Note: the PDK is modified. The flow below ran on IHP SG13G2 with a modified .lib file, in which the cells' delays, pin capacitances and power were randomly rescaled. The results are therefore not those of the original IHP SG13G2. The other PDK files (.lef, .gds, wire RC) are unchanged.

--- config.mk ---
export PLATFORM = ihp-sg13g2
export DESIGN_NAME = dshot_tx
export DESIGN_NICKNAME = d
export VERILOG_FILES = /design/src/rtl/dshot_pkg.sv /design/src/rtl/dshot_tx.sv
export SDC_FILE = /design/constraint.sdc
export NUM_CORES = 1
export LEC_CHECK = 0
export ABC_AREA = 1
export BUFFER_PORTS_ARGS = -buffer_cell sg13g2_buf_2
export CAP_MARGIN = 20
export CORE_MARGIN = 20
export CORE_UTILIZATION = 55
export CTS_BUF_LIST = sg13g2_buf_16
export CTS_CLUSTER_SIZE = 6
export DETAILED_ROUTE_END_ITERATION = 10
export GPL_TIMING_DRIVEN = 0
export HOLD_SLACK_MARGIN = 0.1
export LIB_FILES = /design/modified/sg13g2_stdcell_typ_1p20V_25C.lib
export PLACE_DENSITY_LB_ADDON = 0.08
export SLEW_MARGIN = 20
export SYNTH_ARGS = -nofsm -noshare
export SYNTH_HDL_FRONTEND = slang
export SYNTH_SLANG_ARGS = --single-unit
--- constraint.sdc ---
create_clock -name clk -period 1.6 [get_ports clk]
set_input_delay 0.32 -clock clk [delete_from_list [all_inputs] [get_ports clk]]
set_output_delay 0.32 -clock clk [all_outputs]
set_load 0.005 [all_outputs]
--- src/rtl/dshot_pkg.sv ---
// Shared types and helpers for the DShot frame transmitter.
// A frame is 11 value bits, 1 telemetry bit and a 4-bit checksum, sent MSB first.
package dshot_pkg;

   typedef enum logic [1:0] {
      IDLE,
      BIT,
      GAP
   } dshot_state_t;

   localparam int FRAME_BITS = 16;
   localparam int CRC_BITS   = 4;

   // XOR of the three nibbles of the 12-bit packet.
   // The bidirectional variant transmits the complement of that checksum.
   function automatic logic [CRC_BITS-1:0] dshot_crc(input logic [11:0] packet,
                                                     input logic        invert);
      logic [CRC_BITS-1:0] sum;
      sum = packet[3:0] ^ packet[7:4] ^ packet[11:8];
      dshot_crc = invert ? ~sum : sum;
   endfunction

endpackage

--- src/rtl/dshot_tx.sv ---
// DShot frame transmitter for a single ESC line.
// Accepts an 11-bit value plus telemetry bit, builds a 16-bit frame and sends it
// as pulse-width-coded bits, followed by an idle gap before the next accept.
// Build option: define DSHOT_BIDIR_EN for the bidirectional-DShot transmit side
// (inverted line polarity, idle high, and inverted checksum).
module dshot_tx
   import dshot_pkg::*;
#(
   parameter int BIT_CYCLES = 83,
   parameter int T1H_CYCLES = 62,
   parameter int T0H_CYCLES = 31,
   parameter int GAP_CYCLES = 100
) (
   input  logic        clk,
   input  logic        rst,
   input  logic        cmd_valid,
   output logic        cmd_ready,
   input  logic [10:0] cmd_value,
   input  logic        cmd_telem,
   output logic        dshot_out,
   output logic        busy,
   output logic        frame_done
);

`ifdef DSHOT_BIDIR_EN
   localparam logic IDLE_LEVEL = 1'b1;
   localparam logic CRC_INVERT = 1'b1;
`else
   localparam logic IDLE_LEVEL = 1'b0;
   localparam logic CRC_INVERT = 1'b0;
`endif
   localparam logic ACTIVE_LEVEL = ~IDLE_LEVEL;

   // One counter serves both the bit period and the gap, so it is sized for the longer.
   localparam int CNT_MAX = (BIT_CYCLES > GAP_CYCLES) ? BIT_CYCLES : GAP_CYCLES;
   localparam int CNT_W   = (CNT_MAX > 1) ? $clog2(CNT_MAX) : 1;

   localparam logic [CNT_W-1:0] BIT_LAST = CNT_W'(BIT_CYCLES - 1);
   localparam logic [CNT_W-1:0] GAP_LAST = CNT_W'(GAP_CYCLES - 1);
   localparam logic [CNT_W-1:0] T1H      = CNT_W'(T1H_CYCLES);
   localparam logic [CNT_W-1:0] T0H      = CNT_W'(T0H_CYCLES);
   localparam logic [3:0]       IDX_MSB  = 4'(FRAME_BITS - 1);

   // Timing must leave a visible low (or high) tail in every bit and at least one gap cycle.
   if (!(T0H_CYCLES > 0 && T0H_CYCLES < T1H_CYCLES &&
         T1H_CYCLES < BIT_CYCLES && GAP_CYCLES >= 1)) begin : g_bad_timing
      $fatal(1, "dshot_tx: require 0 < T0H < T1H < BIT_CYCLES and GAP_CYCLES >= 1");
   end

   dshot_state_t          state_q, state_d;
   logic [CNT_W-1:0]      cnt_q, cnt_d;
   logic [3:0]            idx_q, idx_d;
   logic [FRAME_BITS-1:0] frame_q, frame_d;
   logic [11:0]           packet;
   logic [CNT_W-1:0]      high_time;
   logic                  line_d;
   logic                  done_d;

   assign packet    = {cmd_value, cmd_telem};
   assign cmd_ready = (state_q == IDLE) && !rst;
   assign busy      = (state_q != IDLE);

   // Next-state logic: accept in IDLE, walk 16 bit periods in BIT, then count out the gap.
   always_comb begin
      state_d = state_q;
      cnt_d   = cnt_q;
      idx_d   = idx_q;
      frame_d = frame_q;
      done_d  = 1'b0;
      case (state_q)
         IDLE: begin
            if (cmd_valid && cmd_ready) begin
               frame_d = {packet, dshot_crc(packet, CRC_INVERT)};
               idx_d   = IDX_MSB;
               cnt_d   = '0;
               state_d = BIT;
            end
         end
         BIT: begin
            if (cnt_q == BIT_LAST) begin
               cnt_d = '0;
               if (idx_q == 4'd0) begin
                  state_d = GAP;
               end else begin
                  idx_d = idx_q - 4'd1;
               end
            end else begin
               cnt_d = cnt_q + 1'b1;
            end
         end
         GAP: begin
            if (cnt_q == GAP_LAST) begin
               cnt_d   = '0;
               state_d = IDLE;
               done_d  = 1'b1;
            end else begin
               cnt_d = cnt_q + 1'b1;
            end
         end
         default: begin
            state_d = IDLE;
            cnt_d   = '0;
         end
      endcase
   end

   // The line level is decoded from the next-state values so the registered output
   // goes active on the very first cycle after the accept edge.
   always_comb begin
      high_time = frame_d[idx_d] ? T1H : T0H;
      line_d    = IDLE_LEVEL;
      if (state_d == BIT && cnt_d < high_time) begin
         line_d = ACTIVE_LEVEL;
      end
   end

   // State, counters, latched frame and registered outputs; reset aborts any frame in flight.
   always_ff @(posedge clk) begin
      if (rst) begin
         state_q    <= IDLE;
         cnt_q      <= '0;
         idx_q      <= '0;
         frame_q    <= '0;
         dshot_out  <= IDLE_LEVEL;
         frame_done <= 1'b0;
      end else begin
         state_q    <= state_d;
         cnt_q      <= cnt_d;
         idx_q      <= idx_d;
         frame_q    <= frame_d;
         dshot_out  <= line_d;
         frame_done <= done_d;
      end
   end

endmodule

--- ihp-sg13g2_excerpts/config.mk ---
# From ihp-sg13g2/config.mk (excerpt)
# The design's config.mk overrides what is set with ?=.
export DONT_USE_CELLS += \
sg13g2_lgcp_1 \
sg13g2_sighold \
sg13g2_slgcp_1 \
sg13g2_dfrbp_2
export IO_PLACER_V ?= Metal2
export IO_PLACER_H ?= Metal3
export CORE_MARGIN ?= 17.5
export PLACE_DENSITY ?= 0.65
export MIN_ROUTING_LAYER    ?= Metal2
export MAX_ROUTING_LAYER    ?= Metal5
--- ihp-sg13g2_excerpts/tech.lef ---
# From ihp-sg13g2/lef/sg13g2_tech.lef (excerpt)
LAYER Metal1
  TYPE ROUTING ;
  DIRECTION HORIZONTAL ;
  PITCH 0.42 ;
  WIDTH 0.16 ;
END Metal1
LAYER Metal2
  TYPE ROUTING ;
  DIRECTION VERTICAL ;
  PITCH 0.48 ;
  WIDTH 0.20 ;
END Metal2
LAYER Metal3
  TYPE ROUTING ;
  DIRECTION HORIZONTAL ;
  PITCH 0.42 ;
  WIDTH 0.20 ;
END Metal3
LAYER Metal4
  TYPE ROUTING ;
  DIRECTION VERTICAL ;
  PITCH 0.48 ;
  WIDTH 0.20 ;
END Metal4
LAYER Metal5
  TYPE ROUTING ;
  DIRECTION HORIZONTAL ;
  PITCH 0.42 ;
  WIDTH 0.20 ;
END Metal5
# From ihp-sg13g2/lef/sg13g2_stdcell.lef (excerpt)
SITE CoreSite
  CLASS CORE ;
  SIZE 0.48 BY 3.78 ;
END CoreSite
--- ihp-sg13g2_excerpts/setRC.tcl ---
# From ihp-sg13g2/setRC.tcl (excerpt)
# kohm/um and pF/um, for estimates until the routed wires are extracted.
set_layer_rc -layer Metal2 -resistance 2.53519E-03 -capacitance 1.69121E-04
set_layer_rc -layer Metal3 -resistance 1.54329E-03 -capacitance 1.82832E-04
set_layer_rc -layer Metal4 -resistance 6.31424E-04 -capacitance 1.66454E-04
set_layer_rc -layer Metal5 -resistance 6.84051E-04 -capacitance 8.57431E-05
set_wire_rc -signal -resistance 2.07259E-03 -capacitance 1.73072E-04
set_wire_rc -clock -resistance 2.48603E-03 -capacitance 1.44812E-04
--- ihp-sg13g2_excerpts/modified/cells.lib ---
/* modified .lib (not the original values) */
/* Excerpt of the modified library that the flow read. Cells: for some kinds of gate, the type with
   the most instances after synthesis of run 1. It also covers part of the worst setup path after
   synthesis of run 1. Delay tables are given for some arcs of that path, cut to the rows and
   columns near its slews and loads. Of an arc's conditions, only those that set its delay on the
   path are kept. The other tables are samples, cut to their first index points. Everything else is
   left out. */
/* /design/modified/sg13g2_stdcell_typ_1p20V_25C.lib (modified) */
library (sg13g2_stdcell_typ_1p20V_25C) {
  delay_model : table_lookup;
  capacitive_load_unit (1,pf);
  leakage_power_unit : "1pW";
  time_unit : "1ns";
  voltage_unit : "1V";
  nom_voltage : 1.2;
  power_lut_template (POWER_7x7ds1) {
    variable_1 : input_transition_time;
    variable_2 : total_output_net_capacitance;
  }
  lu_table_template (TIMING_DELAY_7x7ds1) {
    variable_1 : input_net_transition;
    variable_2 : total_output_net_capacitance;
  }
  power_lut_template (passive_POWER_7x1ds1) {
    variable_1 : input_transition_time;
  }
  cell (sg13g2_a21oi_1) {
    area : 9.072;
    cell_leakage_power : 188.887;
    pin (Y) {
      direction : "output";
      function : "!((A1*A2)+B1)";
      timing () {
        related_pin : "A2";
        timing_sense : negative_unate;
        timing_type : combinational;
        cell_rise (TIMING_DELAY_7x7ds1) {
          index_1 ("0.0186, 0.0966");
          index_2 ("0.001, 0.0234");
          values ( \
            "0.0412091, 0.139838", \
            "0.0623434, 0.164728" \
          );
        }
      }
      internal_power () {
        related_pin : "B1";
        rise_power (POWER_7x7ds1) {
          index_1 ("0.0186, 0.0966");
          index_2 ("0.001, 0.0234");
          values ( \
            "0.00306464, 0.00367611", \
            "0.00298341, 0.00333601" \
          );
        }
      }
    }
    pin (A1) {
      direction : "input";
      capacitance : 0.0046113;
    }
    pin (A2) {
      direction : "input";
      capacitance : 0.00466572;
    }
    pin (B1) {
      direction : "input";
      capacitance : 0.00440378;
    }
  }
  cell (sg13g2_and3_1) {
    area : 12.7008;
    cell_leakage_power : 281.591;
    pin (X) {
      direction : "output";
      function : "(A*B*C)";
      timing () {
        related_pin : "A";
        timing_sense : positive_unate;
        timing_type : combinational;
        cell_rise (TIMING_DELAY_7x7ds1) {
          index_1 ("0.0186, 0.0966");
          index_2 ("0.001, 0.0234");
          values ( \
            "0.0899004, 0.165508", \
            "0.1217, 0.197818" \
          );
        }
      }
    }
    pin (A) {
      direction : "input";
      capacitance : 0.00258643;
    }
    pin (B) {
      direction : "input";
      capacitance : 0.0025647;
    }
    pin (C) {
      direction : "input";
      capacitance : 0.00257293;
    }
  }
  cell (sg13g2_buf_1) {
    area : 7.2576;
    cell_leakage_power : 219.531;
    pin (X) {
      direction : "output";
      function : "A";
      timing () {
        related_pin : "A";
        timing_sense : positive_unate;
        timing_type : combinational;
        cell_rise (TIMING_DELAY_7x7ds1) {
          index_1 ("0.0186, 0.0966, 0.174");
          index_2 ("0.001, 0.0234, 0.039");
          values ( \
            "0.0387667, 0.0899457, 0.123935", \
            "0.06472, 0.116398, 0.150443", \
            "0.0809546, 0.133208, 0.167188" \
          );
        }
      }
    }
    pin (A) {
      direction : "input";
      capacitance : 0.00239919;
    }
  }
  cell (sg13g2_dfrbpq_1) {
    area : 48.9888;
    cell_leakage_power : 816.826;
    pin (Q) {
      direction : "output";
      function : "IQ";
      timing () {
        related_pin : "CLK";
        timing_sense : non_unate;
        timing_type : rising_edge;
        cell_rise (TIMING_DELAY_7x7ds1) {
          index_1 ("0.0186, 0.0966, 0.174");
          index_2 ("0.001, 0.0234, 0.039");
          values ( \
            "0.103166, 0.146227, 0.174816", \
            "0.127963, 0.171403, 0.200068", \
            "0.144904, 0.188265, 0.216923" \
          );
        }
      }
    }
    pin (CLK) {
      direction : "input";
      capacitance : 0.00285277;
      internal_power () {
        rise_power (passive_POWER_7x1ds1) {
          index_1 ("0.0186, 0.0966");
          values ( \
            "0.0148027, 0.0142851" \
          );
        }
      }
    }
    pin (D) {
      direction : "input";
      capacitance : 0.00146221;
    }
    pin (RESET_B) {
      direction : "input";
      capacitance : 0.00523926;
    }
    ff (IQ,IQN) {
      clear : "RESET_B'";
      clocked_on : "CLK";
      next_state : "D";
    }
  }
  cell (sg13g2_inv_1) {
    area : 5.4432;
    cell_leakage_power : 80.0141;
    pin (Y) {
      direction : "output";
      function : "!(A)";
    }
    pin (A) {
      direction : "input";
      capacitance : 0.00389973;
    }
  }
  cell (sg13g2_inv_2) {
    area : 7.2576;
    pin (Y) {
      direction : "output";
      function : "!(A)";
      timing () {
        related_pin : "A";
        timing_sense : negative_unate;
        timing_type : combinational;
        cell_rise (TIMING_DELAY_7x7ds1) {
          index_1 ("0.0186, 0.0966");
          index_2 ("0.001, 0.0468");
          values ( \
            "0.0184183, 0.0868312", \
            "0.0346734, 0.130517" \
          );
        }
      }
    }
    pin (A) {
      direction : "input";
      capacitance : 0.00771784;
    }
  }
  cell (sg13g2_mux2_1) {
    area : 18.144;
    cell_leakage_power : 283.29;
    pin (X) {
      direction : "output";
      function : "(!S*A0)+(S*A1)";
      timing () {
        related_pin : "S";
        timing_sense : negative_unate;
        timing_type : combinational;
        when : "(A0 * !A1)";
        cell_fall (TIMING_DELAY_7x7ds1) {
          index_1 ("0.0966, 0.174");
          index_2 ("0.001, 0.0234");
          values ( \
            "0.147913, 0.204677", \
            "0.166209, 0.222872" \
          );
        }
      }
    }
    pin (A0) {
      direction : "input";
      capacitance : 0.00330885;
    }
    pin (A1) {
      direction : "input";
      capacitance : 0.00343269;
    }
    pin (S) {
      direction : "input";
      capacitance : 0.00600987;
    }
  }
  cell (sg13g2_nand2_1) {
    area : 7.2576;
    cell_leakage_power : 106.432;
    pin (Y) {
      direction : "output";
      function : "!(A*B)";
    }
    pin (A) {
      direction : "input";
      capacitance : 0.0040403;
    }
    pin (B) {
      direction : "input";
      capacitance : 0.00416937;
    }
  }
  cell (sg13g2_nand2_2) {
    area : 10.8864;
    pin (Y) {
      direction : "output";
      function : "!(A*B)";
      timing () {
        related_pin : "A";
        timing_sense : negative_unate;
        timing_type : combinational;
        cell_fall (TIMING_DELAY_7x7ds1) {
          index_1 ("0.0186, 0.0966, 0.174");
          index_2 ("0.001, 0.0468");
          values ( \
            "0.0224848, 0.104074", \
            "0.039418, 0.137607", \
            "0.0489721, 0.166733" \
          );
        }
      }
    }
    pin (A) {
      direction : "input";
      capacitance : 0.00782827;
    }
    pin (B) {
      direction : "input";
      capacitance : 0.00799838;
    }
  }
  cell (sg13g2_nor2_1) {
    area : 7.2576;
    cell_leakage_power : 92.0451;
    pin (Y) {
      direction : "output";
      function : "!(A+B)";
      internal_power () {
        related_pin : "B";
        rise_power (POWER_7x7ds1) {
          index_1 ("0.0186, 0.0966");
          index_2 ("0.001, 0.0234");
          values ( \
            "0.00234026, 0.00277798", \
            "0.00225287, 0.00251261" \
          );
        }
      }
    }
    pin (A) {
      direction : "input";
      capacitance : 0.00377044;
    }
    pin (B) {
      direction : "input";
      capacitance : 0.00361963;
    }
  }
  cell (sg13g2_nor2_2) {
    area : 10.8864;
    pin (Y) {
      direction : "output";
      function : "!(A+B)";
      timing () {
        related_pin : "A";
        timing_sense : negative_unate;
        timing_type : combinational;
        cell_rise (TIMING_DELAY_7x7ds1) {
          index_1 ("0.0186, 0.0966");
          index_2 ("0.001, 0.0234");
          values ( \
            "0.0346672, 0.0934586", \
            "0.0552007, 0.12047" \
          );
        }
      }
    }
    pin (A) {
      direction : "input";
      capacitance : 0.00719612;
    }
    pin (B) {
      direction : "input";
      capacitance : 0.00694936;
    }
  }
  cell (sg13g2_o21ai_1) {
    area : 9.072;
    cell_leakage_power : 198.825;
    pin (Y) {
      direction : "output";
      function : "!((A1+A2)*B1)";
      timing () {
        related_pin : "A2";
        timing_sense : negative_unate;
        timing_type : combinational;
        cell_rise (TIMING_DELAY_7x7ds1) {
          index_1 ("0.0186, 0.0966");
          index_2 ("0.001, 0.0234, 0.039");
          values ( \
            "0.0450325, 0.1666, 0.249277", \
            "0.067681, 0.194034, 0.276981" \
          );
        }
      }
    }
    pin (A1) {
      direction : "input";
      capacitance : 0.00421444;
    }
    pin (A2) {
      direction : "input";
      capacitance : 0.00417575;
    }
    pin (B1) {
      direction : "input";
      capacitance : 0.00401204;
    }
  }
  cell (sg13g2_or2_2) {
    area : 10.8864;
    cell_leakage_power : 324.47;
    pin (X) {
      direction : "output";
      function : "(A+B)";
      timing () {
        related_pin : "A";
        timing_sense : positive_unate;
        timing_type : combinational;
        cell_rise (TIMING_DELAY_7x7ds1) {
          index_1 ("0.0186, 0.0966, 0.174");
          index_2 ("0.001, 0.0468");
          values ( \
            "0.0432753, 0.0898216", \
            "0.0702793, 0.117325", \
            "0.0887263, 0.137165" \
          );
        }
      }
    }
    pin (A) {
      direction : "input";
      capacitance : 0.00346309;
    }
    pin (B) {
      direction : "input";
      capacitance : 0.00321992;
    }
  }
  cell (sg13g2_tiehi) {
    area : 7.2576;
    cell_leakage_power : 92.3251;
    pin (L_HI) {
      direction : "output";
      function : "1";
    }
  }
  cell (sg13g2_xnor2_1) {
    area : 14.5152;
    cell_leakage_power : 313.575;
    pin (Y) {
      direction : "output";
      function : "!(A^B)";
      timing () {
        related_pin : "A";
        timing_sense : non_unate;
        timing_type : combinational;
        cell_rise (TIMING_DELAY_7x7ds1) {
          index_1 ("0.0186, 0.0966, 0.174");
          index_2 ("0.001, 0.0234, 0.039");
          values ( \
            "0.0630995, 0.216241, 0.320563", \
            "0.0950478, 0.253556, 0.3583", \
            "0.114895, 0.285786, 0.391434" \
          );
        }
      }
    }
    pin (A) {
      direction : "input";
      capacitance : 0.00590288;
    }
    pin (B) {
      direction : "input";
      capacitance : 0.00534273;
    }
  }
}
(results with the modified .lib)
Yosys cells after proc, flatten, opt, wreduce, memory -nomap -nowiden
Index checks and enable logic that the tools add are counted.
{"block": "word_totals", "elab_cells": 46, "regBits": 31, "inputBits": 15, "out_inout_bits": 4}
{"block": "classes", "n_addsub": 2, "n_lt_le_gt_ge": 2, "reduce_logical": 8, "eq_ne": 5, "n_bitwise": 3, "n_mux": 20}
{"cell": "two-way mux 16 bit", "count": 2}
{"cell": "two-way mux 7 bit", "count": 3}
{"cell": "one-hot mux 7 bit (3 select lines)", "count": 1}
{"cell": "equality test 7 bit (second input constant)", "count": 2}
{"cell": "two-way mux 4 bit", "count": 3}
{"cell": "two-way mux 2 bit", "count": 4}
{"cell": "one-hot mux 4 bit (2 select lines)", "count": 1}
{"cell": "XOR 4 bit", "count": 2}
{"cell": "adder 7 x 1 -> 7 bit (second input constant)", "count": 1}
{"cell": "less-than comparator 7 x 6 -> 1 bit", "count": 1}
{"cell": "two-way mux 6 bit", "count": 1}
{"cell": "one-hot mux 2 bit (3 select lines)", "count": 1}
{"cell": "less-than comparator 4 x 5 -> 1 bit (second input constant)", "count": 1}
{"cell": "binary-select mux 1 bit (select 4 bit)", "count": 1}
{"cell": "equality test 2 x 1 -> 1 bit (second input constant)", "count": 2}
{"cell": "zero test 4 bit", "count": 1}
{"cell": "subtractor 4 x 1 -> 4 bit (second input constant)", "count": 1}
{"cell": "logical AND 1 bit", "count": 3}
{"cell": "two-way mux 1 bit", "count": 3}
{"cell": "equality test 2 bit (second input constant)", "count": 1}
{"cell": "zero test 2 bit", "count": 1}
{"cell": "nonzero test 2 bit", "count": 1}
{"cell": "OR reduction 2 bit", "count": 1}
{"cell": "zero test 1 bit", "count": 1}
{"cell": "NOT 1 bit", "count": 1}

Depth between registers and ports, before layout
Gate-level depths: netlist of run 1.
{"block": "logic_depth", "depth_word": 11, "ltp_mapped": 14, "depth_no_buf": 14}

Worst setup path before layout of run 1
OpenSTA, ideal clock, no wires.
{"block": "synth_path", "path_type": "input port to flip-flop", "from": "input rst", "to": "register dshot_out", "t_required_ps": 1521, "setup_ps": 79, "path_slack_ps": 463, "arrival_ps": 1057, "n_path_buf": 0, "path_stages": 9, "cell_sequence": "nor2_2 nand2_2 inv_2 a21oi_1 nand2_2 mux2_1 o21ai_1 nand3_1 a21oi_1"}
{"block": "synth_between", "elab_chain_cells": 11, "elab_cells_between_ends": 18, "cone_classes": "1 x order compare; 1 x eq/ne; 12 x mux; 4 x reduce/logical"}
{"element": "start, declared", "line": "dshot_tx.sv:15", "source": "input logic rst,"}
{"element": "zero test 1 bit", "line": "dshot_tx.sv:60", "source": "assign cmd_ready = (state_q == IDLE) && !rst;"}
{"element": "logical AND 1 bit", "line": "dshot_tx.sv:60"}
{"element": "logical AND 1 bit", "line": "dshot_tx.sv:72", "source": "if (cmd_valid && cmd_ready) begin"}
{"element": "two-way mux 4 bit or two-way mux 16 bit (tied branches)", "line": "dshot_tx.sv:72"}
{"element": "one-hot mux 4 bit (2 select lines) or two-way mux 16 bit (tied branches)", "line": "dshot_tx.sv:70", "source": "case (state_q)"}
{"element": "binary-select mux 1 bit (select 4 bit)", "line": "dshot_tx.sv:110", "source": "high_time = frame_d[idx_d] ? T1H : T0H;"}
{"element": "two-way mux 1 bit (not written as such)", "line": "dshot_tx.sv:110"}
{"element": "two-way mux 6 bit", "line": "dshot_tx.sv:110"}
{"element": "less-than comparator 7 x 6 -> 1 bit", "line": "dshot_tx.sv:112", "source": "if (state_d == BIT && cnt_d < high_time) begin"}
{"element": "logical AND 1 bit", "line": "dshot_tx.sv:112"}
{"element": "two-way mux 1 bit", "line": "dshot_tx.sv:112"}
{"element": "end signal, assigned", "line": "dshot_tx.sv:131", "source": "dshot_out <= line_d;"}
{"element": "end, declared", "line": "dshot_tx.sv:20", "source": "output logic dshot_out,"}
Parallel ways exist; a longest one is shown, timed or not. The select of a mux whose other input is x is not followed.
A chain may end at the register's enable or synchronous reset.

Final worst setup path of run 1
{"block": "layout_path", "from": "register cnt_q[1]", "to": "register dshot_out"}
{"block": "layout_between", "elab_chain_cells": 9, "elab_cells_between_ends": 19, "cone_classes": "1 x add/sub; 1 x order compare; 3 x eq/ne; 13 x mux; 1 x reduce/logical"}
{"element": "start, declared", "line": "dshot_tx.sv:51", "source": "logic [CNT_W-1:0] cnt_q, cnt_d;"}
{"element": "start signal, assigned", "line": "dshot_tx.sv:128", "source": "cnt_q <= cnt_d;"}
{"element": "equality test 7 bit", "line": "dshot_tx.sv:80", "source": "if (cnt_q == BIT_LAST) begin"}
{"element": "two-way mux 4 bit", "line": "dshot_tx.sv:80"}
{"element": "one-hot mux 4 bit (2 select lines)", "line": "dshot_tx.sv:70"}
{"element": "binary-select mux 1 bit (select 4 bit)", "line": "dshot_tx.sv:110"}
{"element": "two-way mux 1 bit (not written as such)", "line": "dshot_tx.sv:110"}
{"element": "two-way mux 6 bit", "line": "dshot_tx.sv:110"}
{"element": "less-than comparator 7 x 6 -> 1 bit", "line": "dshot_tx.sv:112"}
{"element": "logical AND 1 bit (*)", "line": "dshot_tx.sv:112"}
{"element": "two-way mux 1 bit (*)", "line": "dshot_tx.sv:112"}
Mark *: on every way between the ends. The rest lies on a longest branch, timed or not. The select of a mux whose other input is x is not followed.

Use of the excerpt's cells after synthesis of run 1
{"lib_cell": "dfrbpq_1", "count": 31, "total_area_um2": 1518.7}
{"lib_cell": "nor2_1", "count": 29, "total_area_um2": 210.5}
{"lib_cell": "nand2_1", "count": 28, "total_area_um2": 203.2}
{"lib_cell": "a21oi_1", "count": 23, "total_area_um2": 208.7}
{"lib_cell": "o21ai_1", "count": 17, "total_area_um2": 154.2}
{"lib_cell": "inv_1", "count": 13, "total_area_um2": 70.8}
{"lib_cell": "xnor2_1", "count": 10, "total_area_um2": 145.2}
{"lib_cell": "nor2_2", "count": 7, "total_area_um2": 76.2}
{"lib_cell": "nand2_2", "count": 5, "total_area_um2": 54.4}
{"lib_cell": "buf_1", "count": 4, "total_area_um2": 29.0}
{"lib_cell": "mux2_1", "count": 3, "total_area_um2": 54.4}
{"lib_cell": "inv_2", "count": 3, "total_area_um2": 21.8}
{"lib_cell": "and3_1", "count": 1, "total_area_um2": 12.7}
{"lib_cell": "or2_2", "count": 1, "total_area_um2": 10.9}
{"lib_cell": "tiehi", "count": 1, "total_area_um2": 7.3}
{"lib_cell": "types not in the excerpt (11)", "count": 46, "total_area_um2": 484.3}
{"lib_cell": "all cells", "count": 222, "total_area_um2": 3262.2}

Worst setup path after synthesis of run 1, arc by arc
OpenSTA, ideal clock, no wires.
{"block": "synth_path_start", "path_type": "input port to flip-flop", "port_arrival_ns": 0.3200}
{"lib_cell": "nor2_2", "arc": "A to Y", "edges": "fall to rise", "in_slew_ns": 0.0000, "fanout": 2, "load_pF": 0.0130, "arc_delay_ns": 0.0603, "out_arrival_ns": 0.3803}
{"lib_cell": "nand2_2", "arc": "A to Y", "edges": "rise to fall", "in_slew_ns": 0.0650, "fanout": 5, "load_pF": 0.0308, "arc_delay_ns": 0.0920, "out_arrival_ns": 0.4724}
{"lib_cell": "inv_2", "arc": "A to Y", "edges": "fall to rise", "in_slew_ns": 0.0858, "fanout": 5, "load_pF": 0.0291, "arc_delay_ns": 0.0889, "out_arrival_ns": 0.5613}
{"lib_cell": "a21oi_1", "arc": "B1 to Y", "edges": "rise to fall", "in_slew_ns": 0.0775, "fanout": 2, "load_pF": 0.0117, "arc_delay_ns": 0.0544, "out_arrival_ns": 0.6156}
{"lib_cell": "nand2_2", "arc": "B to Y", "edges": "fall to rise", "in_slew_ns": 0.0668, "fanout": 9, "load_pF": 0.0522, "arc_delay_ns": 0.1010, "out_arrival_ns": 0.7166}
{"lib_cell": "mux2_1", "arc": "S to X", "edges": "rise to fall", "in_slew_ns": 0.0993, "fanout": 1, "load_pF": 0.0039, "arc_delay_ns": 0.1560, "out_arrival_ns": 0.8726}
{"lib_cell": "o21ai_1", "arc": "A2 to Y", "edges": "fall to rise", "in_slew_ns": 0.0330, "fanout": 1, "load_pF": 0.0041, "arc_delay_ns": 0.0661, "out_arrival_ns": 0.9386}
{"lib_cell": "nand3_1", "arc": "A to Y", "edges": "rise to fall", "in_slew_ns": 0.0607, "fanout": 1, "load_pF": 0.0046, "arc_delay_ns": 0.0652, "out_arrival_ns": 1.0039}
{"lib_cell": "a21oi_1", "arc": "A2 to Y", "edges": "fall to rise", "in_slew_ns": 0.0560, "fanout": 1, "load_pF": 0.0014, "arc_delay_ns": 0.0534, "out_arrival_ns": 1.0572}
{"block": "synth_capture", "arrival_ns": 1.0572, "t_required_ns": 1.5206, "path_slack_ns": 0.4634}

(results with the modified .lib)
==> impl_metrics.env, run 1 <==
export IMPL_placed_cell_area_um2=3700
export IMPL_vdd_ir_drop_max_v=0.0196
export IMPL_synth_seq_area_share=0.466
export IMPL_clkTransAtPathRegs_ps=20
export IMPL_finalSetupViolCount=0
export IMPL_clock_path_buffers=2
export IMPL_synth_most_common_cell="dfrbpq_1"
export IMPL_ios=19
export IMPL_max_slew_margin=0.920
export IMPL_rrSetupSlack_ps=190
export IMPL_cts_sinks=31
export IMPL_io_buffers=18
export IMPL_dp_cells=278
export IMPL_end_kind="flop"
export IMPL_ys_warn_count=1
export IMPL_finalHoldViolCount=0
export IMPL_cts_root_buffer="buf_16"
export IMPL_crit_type="reg2reg"
export IMPL_r2r_start="cnt_q[1]"
export IMPL_hpwlAfterDp_um=4550
export IMPL_post_route_min_period_ps=1410
export IMPL_diodes=0
export IMPL_nWellTaps=0
export IMPL_ys_top_cells_by_count="dfrbpq_1, nor2_1, nand2_1, a21oi_1, o21ai_1"
export IMPL_slew_viol_final=0
export IMPL_rsz0062_at_grt="no"
export IMPL_power_per_cell_area_nw_per_um2=821
export IMPL_synth_seq_cells=31
export IMPL_routed_via_density=5.40
export IMPL_drive_gt1_frac=0.177
export IMPL_critical_path_required_ps=1630
export IMPL_rows=19
export IMPL_antenna_found_initial=0
export IMPL_worst_setup_path_start_kind="flop"
export IMPL_synth_area_um2=3260
export IMPL_multiInputGateArea_um2=1530
export IMPL_via_count=1554
export IMPL_min_to="frame_done"
export IMPL_htreeDepth=3
export IMPL_drt_pass1_iterations=4
export IMPL_die_x_um=117
export IMPL_wl_um=5780
export IMPL_ff2ff_path_depth=13
export IMPL_synth_top_area_share=0.466
export IMPL_drc=0
export IMPL_initial_core_util=0.591
export IMPL_synthCells=222
export IMPL_ff_latch_area_um2=1520
export IMPL_postSynthAreaPerCell_um2=14.7
export IMPL_cts_tree="built"
export IMPL_finalNonFillerCells=288
export IMPL_grt_overflow_total=0
export IMPL_hp_class="reg2reg"
export IMPL_fin_worst_skew_ps=1.86
export IMPL_grt_pass1_wl_um=9480
export IMPL_p_total_mw=3.38
export IMPL_crit_fanout=8
export IMPL_die_h_um=117
export IMPL_nFillCells=255
export IMPL_post_route_period_util=0.880
export IMPL_cap_violations=0
export IMPL_finish_instance_area_um2=4120
export IMPL_max_freq_ghz=0.710
export IMPL_grt_pass1_vias=1553
export IMPL_dieArea_um2=13700
export IMPL_first_iter_violations=85
export IMPL_tns_ps=0
export IMPL_outcome="complete, no violations"
export IMPL_cts_resized=0
export IMPL_ys_flop_type="dfrbpq_1"
export IMPL_track_usage=0.0627
export IMPL_reg2reg_to="dshot_out"
export IMPL_cts_buffers=9
export IMPL_clk_latency_ps=120
export IMPL_power_leakage_nw=186
export IMPL_nets=304
export IMPL_min_from="cnt_q[6]"
export IMPL_whs_path_depth=2
export IMPL_drv_fanout=0
export IMPL_yosys_area_top_type="dfrbpq_1"
export IMPL_gp_congestion=0.508
export IMPL_setup_ws_ps=192
export IMPL_synth_area_leaders="dfrbpq_1, nor2_1, a21oi_1"
export IMPL_antenna_left=0
export IMPL_pre_cts_ws_ps=123
export IMPL_synthDistinctLibCells=26
export IMPL_grt_max_degree=9
export IMPL_post_cts_setup_buffer_count=0
export IMPL_worstMarginPinSlew_ps=201
export IMPL_cp_arrival_ps=1440
export IMPL_syn_to_final_growth_pct=26.1
export IMPL_core_area_um2=5520
export IMPL_wl_per_cell_um=20.1
export IMPL_holdBufCountCts=0
cell usage in the layout (no fill, tap or decap):
cell,n
a21oi_1,23
inv_1,14
nor3_1,2
nor2_1,29
inv_2,3
dfrbpq_1,31
o21ai_1,17
nor2b_1,9
nand3_1,11
a22oi_1,3
nand2_2,5
xnor2_1,10
nand2b_1,10
a21oi_2,1
mux2_1,3
a21o_1,1
nand4_1,2
nor3_2,2
nand2_1,28
inv_4,3
buf_1,12
buf_2,18
tiehi,31
buf_16,9
nor2_2,7
and3_1,1
buf_8,2
or2_2,1
power by group:
group / switching, mW / internal (mW) / total (mW)
registers: 0.0164 / 1.48 / 1.50
logic: 0.174 / 0.122 / 0.296
clock network: 0.281 / 1.30 / 1.58
total: 0.471 / 2.91 / 3.38
routing by layer:
layer,routed length [um],global-route usage
Metal5,0,0
Metal3,2200,0.0851
Metal2,3290,0.178
Metal4,287,0
layout make-up:
cell class / instances / area share
Buffer: 6 / 0.0185
Tie cell: 31 / 0.0547
Inverter: 19 / 0.0304
Clock inverter: 1 / 0.00132
Multi-Input combinational cell: 165 / 0.373
Timing Repair Buffer: 26 / 0.0538
Clock buffer: 9 / 0.0992
Sequential cell: 31 / 0.369
sequential cells by signal, summed over array words and instances (netlist names):
| signal | flops |
|---|---|
| frame_done | 1 |
| state_q | 2 |
| dshot_out | 1 |
| cnt_q | 7 |
| idx_q | 4 |
| frame_q | 16 |
cells by family (layout without fill, tap and decap cells):
| family | count (synthesis) | in the layout | share of synthesized area |
|---|---|---|---|
| AND/OR/NAND/NOR | 107 | 107 | 0.280 |
| AO/OA/AOI/OAI | 45 | 45 | 0.130 |
| flip-flops | 31 | 31 | 0.466 |
| buffers and inverters | 25 | 61 | 0.0617 |
| XOR/XNOR | 10 | 10 | 0.0445 |
| multiplexers | 3 | 3 | 0.0167 |
| other | 1 | 31 | 0.00222 |
how the worst max path moves through the flow:
stage              from        end  slack, ps  depth (start not counted)
2_1_floorplan       rst  dshot_out        460                          9
3_3_place_gp        rst  dshot_out        230                         12
3_5_place_dp        rst  dshot_out        120                         11
4_1_cts        cnt_q[1]  dshot_out        200                         13
5_1_grt        cnt_q[1]  dshot_out         70                         15
6_report       cnt_q[1]  dshot_out        190                         13
through the flow:
step	hold slack [ps]	util
finish	260	0.746
global route	278	0.746
CTS	261	0.746
detailed placement	257	0.671
global placement	254	0.661
floorplan	228	-
worst max-delay path, stage by stage (launching register included):
cell	delay [ps]
dfrbpq_1	170
inv_4	50
nor2_2	80
nand2_2	60
nor2_2	70
nand2_2	70
nand2_1	50
nand3_1	130
nand2_2	50
buf_1	180
mux2_1	180
o21ai_1	70
nand3_1	70
a21oi_1	90
No activity file was read; power rests on OpenSTA's default activity.
==> inputs of run 2 (changes only) <==
- ABC_AREA: 1 -> not set
- CORE_MARGIN: 20 -> 30
- clock period: 1.6 -> 1.7 ns (I/O delays scaled with it)
(results with the modified .lib)
==> run 2 against run 1 <==
Against the previous run: critical path depth did not move; clock skew rose by 1.4 ps; power fell by 5.4%; core utilization fell by 5.9 points; setup slack improved by 24 ps; design area rose by 16%; sequential power fell by 6%; worst hold slack got worse by 49 ps; first-iteration DRC count rose by 87%; wire length rose by 43%; non-clock buffer count rose by 18.
==> impl_metrics.env, run 2 <==
export IMPL_post_cts_setup_buffer_count=0
export IMPL_pwr_share_seq=0.441
export IMPL_cp_slowest_cell="dfrbpq_1"
export IMPL_drt_metal2_wl_um=3930
export IMPL_end_kind="flop"
export IMPL_post_route_period_util=0.873
export IMPL_wl_per_cell_um=23.6
export IMPL_via_count=2170
export IMPL_holdBufCountCts=0
export IMPL_core_area_um2=6950
export IMPL_mostFrequentLayoutCells="nand2_1, a21oi_1, dfrbpq_1, tiehi, buf_1"
export IMPL_yosys_area_top_type="dfrbpq_1"
export IMPL_pre_cts_ws_ps=159
export IMPL_clock_power_share=0.468
export IMPL_cts_buffers=9
export IMPL_die_x_um=144
export IMPL_tns_ps=0
export IMPL_rows=22
export IMPL_switching_share=0.147
export IMPL_cp_arrival_ps=1520
export IMPL_max_freq_ghz=0.674
export IMPL_ys_warn_count=1
export IMPL_drive_gt1_frac=0.126
export IMPL_setup_ws_ps=216
export IMPL_diodes=0
export IMPL_rsz0062_at_grt="no"
export IMPL_cp_common_cell="nand4_1"
export IMPL_io_buffers=17
export IMPL_postSynthAreaPerCell_um2=14.0
export IMPL_dieArea_um2=20800
export IMPL_wl_um=8250
export IMPL_wl_metal3_um=3900
export IMPL_power_per_cell_area_nw_per_um2=669
export IMPL_ys_flop_type="dfrbpq_1"
export IMPL_antenna_found_initial=0
export IMPL_htreeDepth=3
export IMPL_cts_root_buffer="buf_16"
export IMPL_grt_pass1_vias=2147
export IMPL_nFillCells=362
export IMPL_die_h_um=144
export IMPL_grt_overflow_total=0
export IMPL_syn_to_final_growth_pct=22.8
export IMPL_synthCells=278
export IMPL_top_regs="frame_q (16), cnt_q (7), idx_q (4)"
export IMPL_drc=0
export IMPL_slowest_delay_ps=140
export IMPL_synth_area_um2=3890
export IMPL_finalHoldViolCount=0
export IMPL_cap_violations=0
export IMPL_synth_seq_area_share=0.391
export IMPL_clk_latency_ps=120
export IMPL_grt_pass1_wl_um=13100
export IMPL_nWellTaps=0
export IMPL_largest_reg_flops=16
export IMPL_crit_type="reg2reg"
export IMPL_cts_tree="built"
export IMPL_power_leakage_nw=263
export IMPL_outcome="complete, no violations"
export IMPL_power_switching_uw=469
export IMPL_synthDistinctLibCells=37
export IMPL_initial_core_util=0.560
export IMPL_wl_metal4_um=366
export IMPL_cts_sinks=31
export IMPL_post_route_min_period_ps=1480
export IMPL_slew_viol_final=0
export IMPL_max_slew_margin=0.879
export IMPL_synth_top_area_share=0.391
export IMPL_cts_resized=0
export IMPL_routed_via_density=6.22
export IMPL_top_register="frame_q"
export IMPL_vdd_ir_drop_max_v=0.00678
export IMPL_synth_most_common_cell="nand2_1"
export IMPL_synth_seq_cells=31
export IMPL_track_usage=0.0545
export IMPL_critical_path_required_ps=1730
export IMPL_worstMarginPinSlew_ps=305
export IMPL_drv_fanout=0
export IMPL_finalSetupViolCount=0
export IMPL_fin_worst_skew_ps=3.23
export IMPL_clock_path_buffers=2
export IMPL_crit_fanout=8
export IMPL_drt_pass1_iterations=4
export IMPL_crit_chain="buf_16 > nor2b_2 > nand4_1 > buf_2 > buf_1 > buf_2 > buf_1 > o21ai_1 > nand3_1 > nand4_1 > nand4_1 > a21oi_1 > a221oi_1"
export IMPL_intPower_mw=2.73
export IMPL_synth_area_leaders="dfrbpq_1, nand2_1, a21oi_1"
export IMPL_antenna_left=0
export IMPL_ios=19
export IMPL_first_iter_violations=159
export IMPL_worst_setup_path_start_kind="flop"
export IMPL_grt_max_degree=9
export IMPL_gp_congestion=0.488
export IMPL_nets=365
export IMPL_layout_commonest_cell="nand2_1"
export IMPL_clkTransAtPathRegs_ps=20
export IMPL_hp_class="reg2reg"
export IMPL_ys_top_cells_by_count="nand2_1, a21oi_1, dfrbpq_1, nor2_1, nand3_1"
export IMPL_power_frac_comb=0.091
export IMPL_hpwlAfterDp_um=6560
-- run 2: cell types whose count changed after synthesis, moves of 5 or more --
| cell | delta |
|---|---|
| nand2_1 | +17 |
| a21oi_1 | +12 |
| nand4_1 | +12 |
| inv_1 | -9 |
| nand3_1 | +9 |
| nor2_1 | -8 |
| buf_1 | +6 |
| a21o_1 | +5 |
| buf_2 | +5 |
| nand3b_1 | +5 |
| nor2_2 | -5 |
-- run 2: layout make-up --
| cell class | count | area, um2 | area share |
|---|---|---|---|
| inverter | 4 | 21.8 | 0.00456 |
| timing repair buffer | 31 | 256 | 0.0536 |
| buffer | 19 | 225 | 0.0471 |
| multi-input combinational | 223 | 2110 | 0.443 |
| sequential | 31 | 1520 | 0.318 |
| clock buffer | 9 | 408 | 0.0855 |
| clock inverter | 1 | 5.44 | 0.00114 |
| tie | 31 | 225 | 0.0471 |
-- run 2: final timing paths --
kind	start	end	slack [ps]	depth (start not counted)
setup reg to reg	cnt_q[4]	dshot_out	220	13
setup / recovery	cnt_q[4]	dshot_out	220	13
hold reg to reg	frame_q[1]	frame_q[1]	210	2
hold / removal	frame_q[1]	frame_q[1]	210	2
-- run 2: per-stage QoR --
stage / total power, mW / cell area, um2 / cells / hold slack (ps) / util
global placement: 1.69 / 4260 / 325 / 202 / 0.613
finish: 3.20 / 4770 / 349 / 211 / 0.687
detailed placement: 1.70 / 4360 / 339 / 209 / 0.628
global route: 3.26 / 4770 / 349 / 228 / 0.687
CTS: 3.20 / 4770 / 349 / 212 / 0.687
floorplan: 1.61 / 4100 / 308 / 193 / -
-- run 2: cells by family (layout without fill, tap and decap cells) --
group | after synthesis | count (layout) | synth area share
flops | 31 | 31 | 0.391
simple gates | 147 | 147 | 0.340
compound gates | 65 | 65 | 0.162
other cells | 1 | 31 | 0.00187
xor+xnor | 10 | 10 | 0.0373
mux | 1 | 1 | 0.00467
buf+inv | 23 | 64 | 0.0635
-- run 2: routing by layer --
layer,vias to the layer above,track usage,part of all wire
Metal1,1108,-,-
Metal5,-,0,0.0059
Metal4,6,0,0.044
Metal3,68,0.0919,0.47
Metal2,988,0.130,0.48
-- run 2: power groups by stage --
stage / clock [mW] / sequential [mW] / combinational (mW)
global route: 1.54 / 1.41 / 0.314
global placement: 0 / 1.42 / 0.270
CTS: 1.51 / 1.41 / 0.287
finish: 1.50 / 1.41 / 0.290
floorplan: 0 / 1.41 / 0.201
detailed placement: 0 / 1.42 / 0.286
-- run 2: worst max-delay path, delay by kind of cell, from the launching register on --
family / cells / cell delay [ps]
compound gates: 3 / 260
buf+inv: 5 / 480
flops: 1 / 140
simple gates: 5 / 510
==> inputs of run 3 (changes only) <==
- CELL_PAD_IN_SITES_DETAIL_PLACEMENT: not set -> 1
- CELL_PAD_IN_SITES_GLOBAL_PLACEMENT: not set -> 1
- CORE_UTILIZATION: 55 -> 51
(results with the modified .lib)
==> run 3 against run 2 <==
Against the previous run: design area unchanged; setup slack got worse by 51 ps; highest routed layer is now Metal4; wire length increased by 18%; fmax decreased by 3.3%; largest cell class unchanged; critical path type unchanged; register-to-register slack got worse by 50 ps; core utilization decreased by 5.5 points; combinational power increased by 3%; largest power group unchanged; sequential share of layout area unchanged.
==> impl_metrics.env, run 3 (synthesized netlist as in run 2, its figures left out) <==
export IMPL_outcome="complete, no violations"
export IMPL_fin_worst_skew_ps=1.74
export IMPL_routed_via_density=6.28
export IMPL_power_frac_comb=0.093
export IMPL_end_kind="flop"
export IMPL_hp_class="reg2reg"
export IMPL_core_area_um2=7550
export IMPL_switching_share=0.155
export IMPL_wl_um=9750
export IMPL_wl_per_cell_um=27.9
export IMPL_nWellTaps=0
export IMPL_cp_slowest_cell="dfrbpq_1"
export IMPL_mostFrequentLayoutCells="nand2_1, a21oi_1, dfrbpq_1, tiehi, buf_1"
export IMPL_slew_viol_final=0
export IMPL_syn_to_final_growth_pct=22.8
export IMPL_clock_power_share=0.470
export IMPL_drv_fanout=0
export IMPL_clock_path_buffers=2
export IMPL_initial_core_util=0.515
export IMPL_layout_commonest_cell="nand2_1"
export IMPL_drive_gt1_frac=0.126
export IMPL_antenna_left=0
export IMPL_hpwlAfterDp_um=7500
export IMPL_cts_sinks=31
export IMPL_die_x_um=147
export IMPL_grt_max_degree=9
export IMPL_power_per_cell_area_nw_per_um2=677
export IMPL_worst_setup_path_start_kind="flop"
export IMPL_top_register="frame_q"
export IMPL_pwr_share_seq=0.437
export IMPL_largest_reg_flops=16
export IMPL_fin_hold_ws_ps=212
export IMPL_finalNonFillerCells=349
export IMPL_grt_pass1_vias=2245
export IMPL_rsz0062_at_grt="no"
export IMPL_gp_congestion=0.489
export IMPL_htreeDepth=3
export IMPL_drt_pass1_iterations=4
export IMPL_io_buffers=17
export IMPL_finalSetupViolCount=0
export IMPL_antenna_found_initial=0
export IMPL_vdd_ir_drop_max_v=0.00598
export IMPL_crit_fanout=8
export IMPL_dieArea_um2=21700
export IMPL_cp_common_cell="nand4_1"
export IMPL_grt_pass1_wl_um=15200
export IMPL_crit_chain="buf_16 > nor2b_2 > nand4_1 > buf_2 > buf_1 > buf_2 > buf_1 > o21ai_1 > nand3_1 > nand4_1 > nand4_1 > a21oi_1 > a221oi_1"
export IMPL_clk_latency_ps=120
export IMPL_tns_ps=0
export IMPL_power_leakage_nw=263
export IMPL_worstMarginPinSlew_ps=310
export IMPL_finalHoldViolCount=0
export IMPL_power_switching_uw=502
export IMPL_setup_ws_ps=165
export IMPL_die_h_um=147
export IMPL_track_usage=0.0631
export IMPL_nets=365
export IMPL_ios=19
export IMPL_grt_overflow_total=0
export IMPL_intPower_mw=2.73
export IMPL_post_cts_setup_buffer_count=0
export IMPL_via_count=2190
export IMPL_max_slew_margin=0.876
export IMPL_cp_arrival_ps=1570
export IMPL_diodes=0
export IMPL_first_iter_violations=141
export IMPL_cts_tree="built"
export IMPL_slowest_delay_ps=140
export IMPL_drc=0
export IMPL_pre_cts_ws_ps=118
export IMPL_post_route_period_util=0.903
export IMPL_clkTransAtPathRegs_ps=20
export IMPL_holdBufCountCts=0
export IMPL_cts_buffers=9
export IMPL_cts_resized=0
export IMPL_dp_cells=339
export IMPL_rows=23
export IMPL_max_freq_ghz=0.652
export IMPL_cap_violations=0
export IMPL_cts_root_buffer="buf_16"
export IMPL_crit_type="reg2reg"
export IMPL_top_regs="frame_q (16), cnt_q (7), idx_q (4)"
export IMPL_post_route_min_period_ps=1530
export IMPL_critical_path_required_ps=1730
## run 3: cell counts in the layout (fill, tap and decap cells not counted)
Identical to the previous run, type by type.
## run 3: worst paths after layout
check                                start          to  slack [ps]  cells past startpoint
worst min register to register  frame_q[1]  frame_q[1]         210                      2
worst max-delay path              cnt_q[4]   dshot_out         170                     13
worst max register to register    cnt_q[4]   dshot_out         170                     13
worst min-delay path            frame_q[1]  frame_q[1]         210                      2
## run 3: stage by stage
stage	power, mW	util	instance area, um2
3_5_place_dp	1.71	0.577	4360
4_1_cts	3.24	0.632	4770
3_3_place_gp	1.69	0.564	4260
2_1_floorplan	1.61	-	4100
6_report	3.23	0.632	4770
5_1_grt	3.29	0.632	4770
## run 3: power by group through the flow
stage / registers (mW) / logic (mW) / clock network (mW)
floorplan: 1.41 / 0.201 / 0
finish: 1.41 / 0.300 / 1.52
detailed placement: 1.42 / 0.294 / 0
global placement: 1.42 / 0.274 / 0
CTS: 1.41 / 0.297 / 1.53
global route: 1.41 / 0.325 / 1.56
## run 3: routing by layer
layer | vias up | global-route usage | routed length (um)
Metal4 | 0 | 0.000418 | 334
Metal1 | 1102 | - | -
Metal2 | 1034 | 0.157 | 4940
Metal3 | 54 | 0.102 | 4480
Metal5 | - | 0 | 0
## run 3: area by class of cell
cell class	count	area (um2)
fill	534	2780
multi-input combinational	223	2110
sequential	31	1520
clock buffer	9	408
timing repair buffer	31	256
buffer	19	225
tie	31	225
inverter	4	21.8
clock inverter	1	5.44
## run 3: critical path: cells and delay by family (launching register included)
| family | cells | cell delay (ps) |
|---|---|---|
| DFF | 1 | 140 |
| and+or+nand+nor | 5 | 510 |
| AOI/OAI and AO/OA | 3 | 280 |
| buffers and inverters | 5 | 510 |
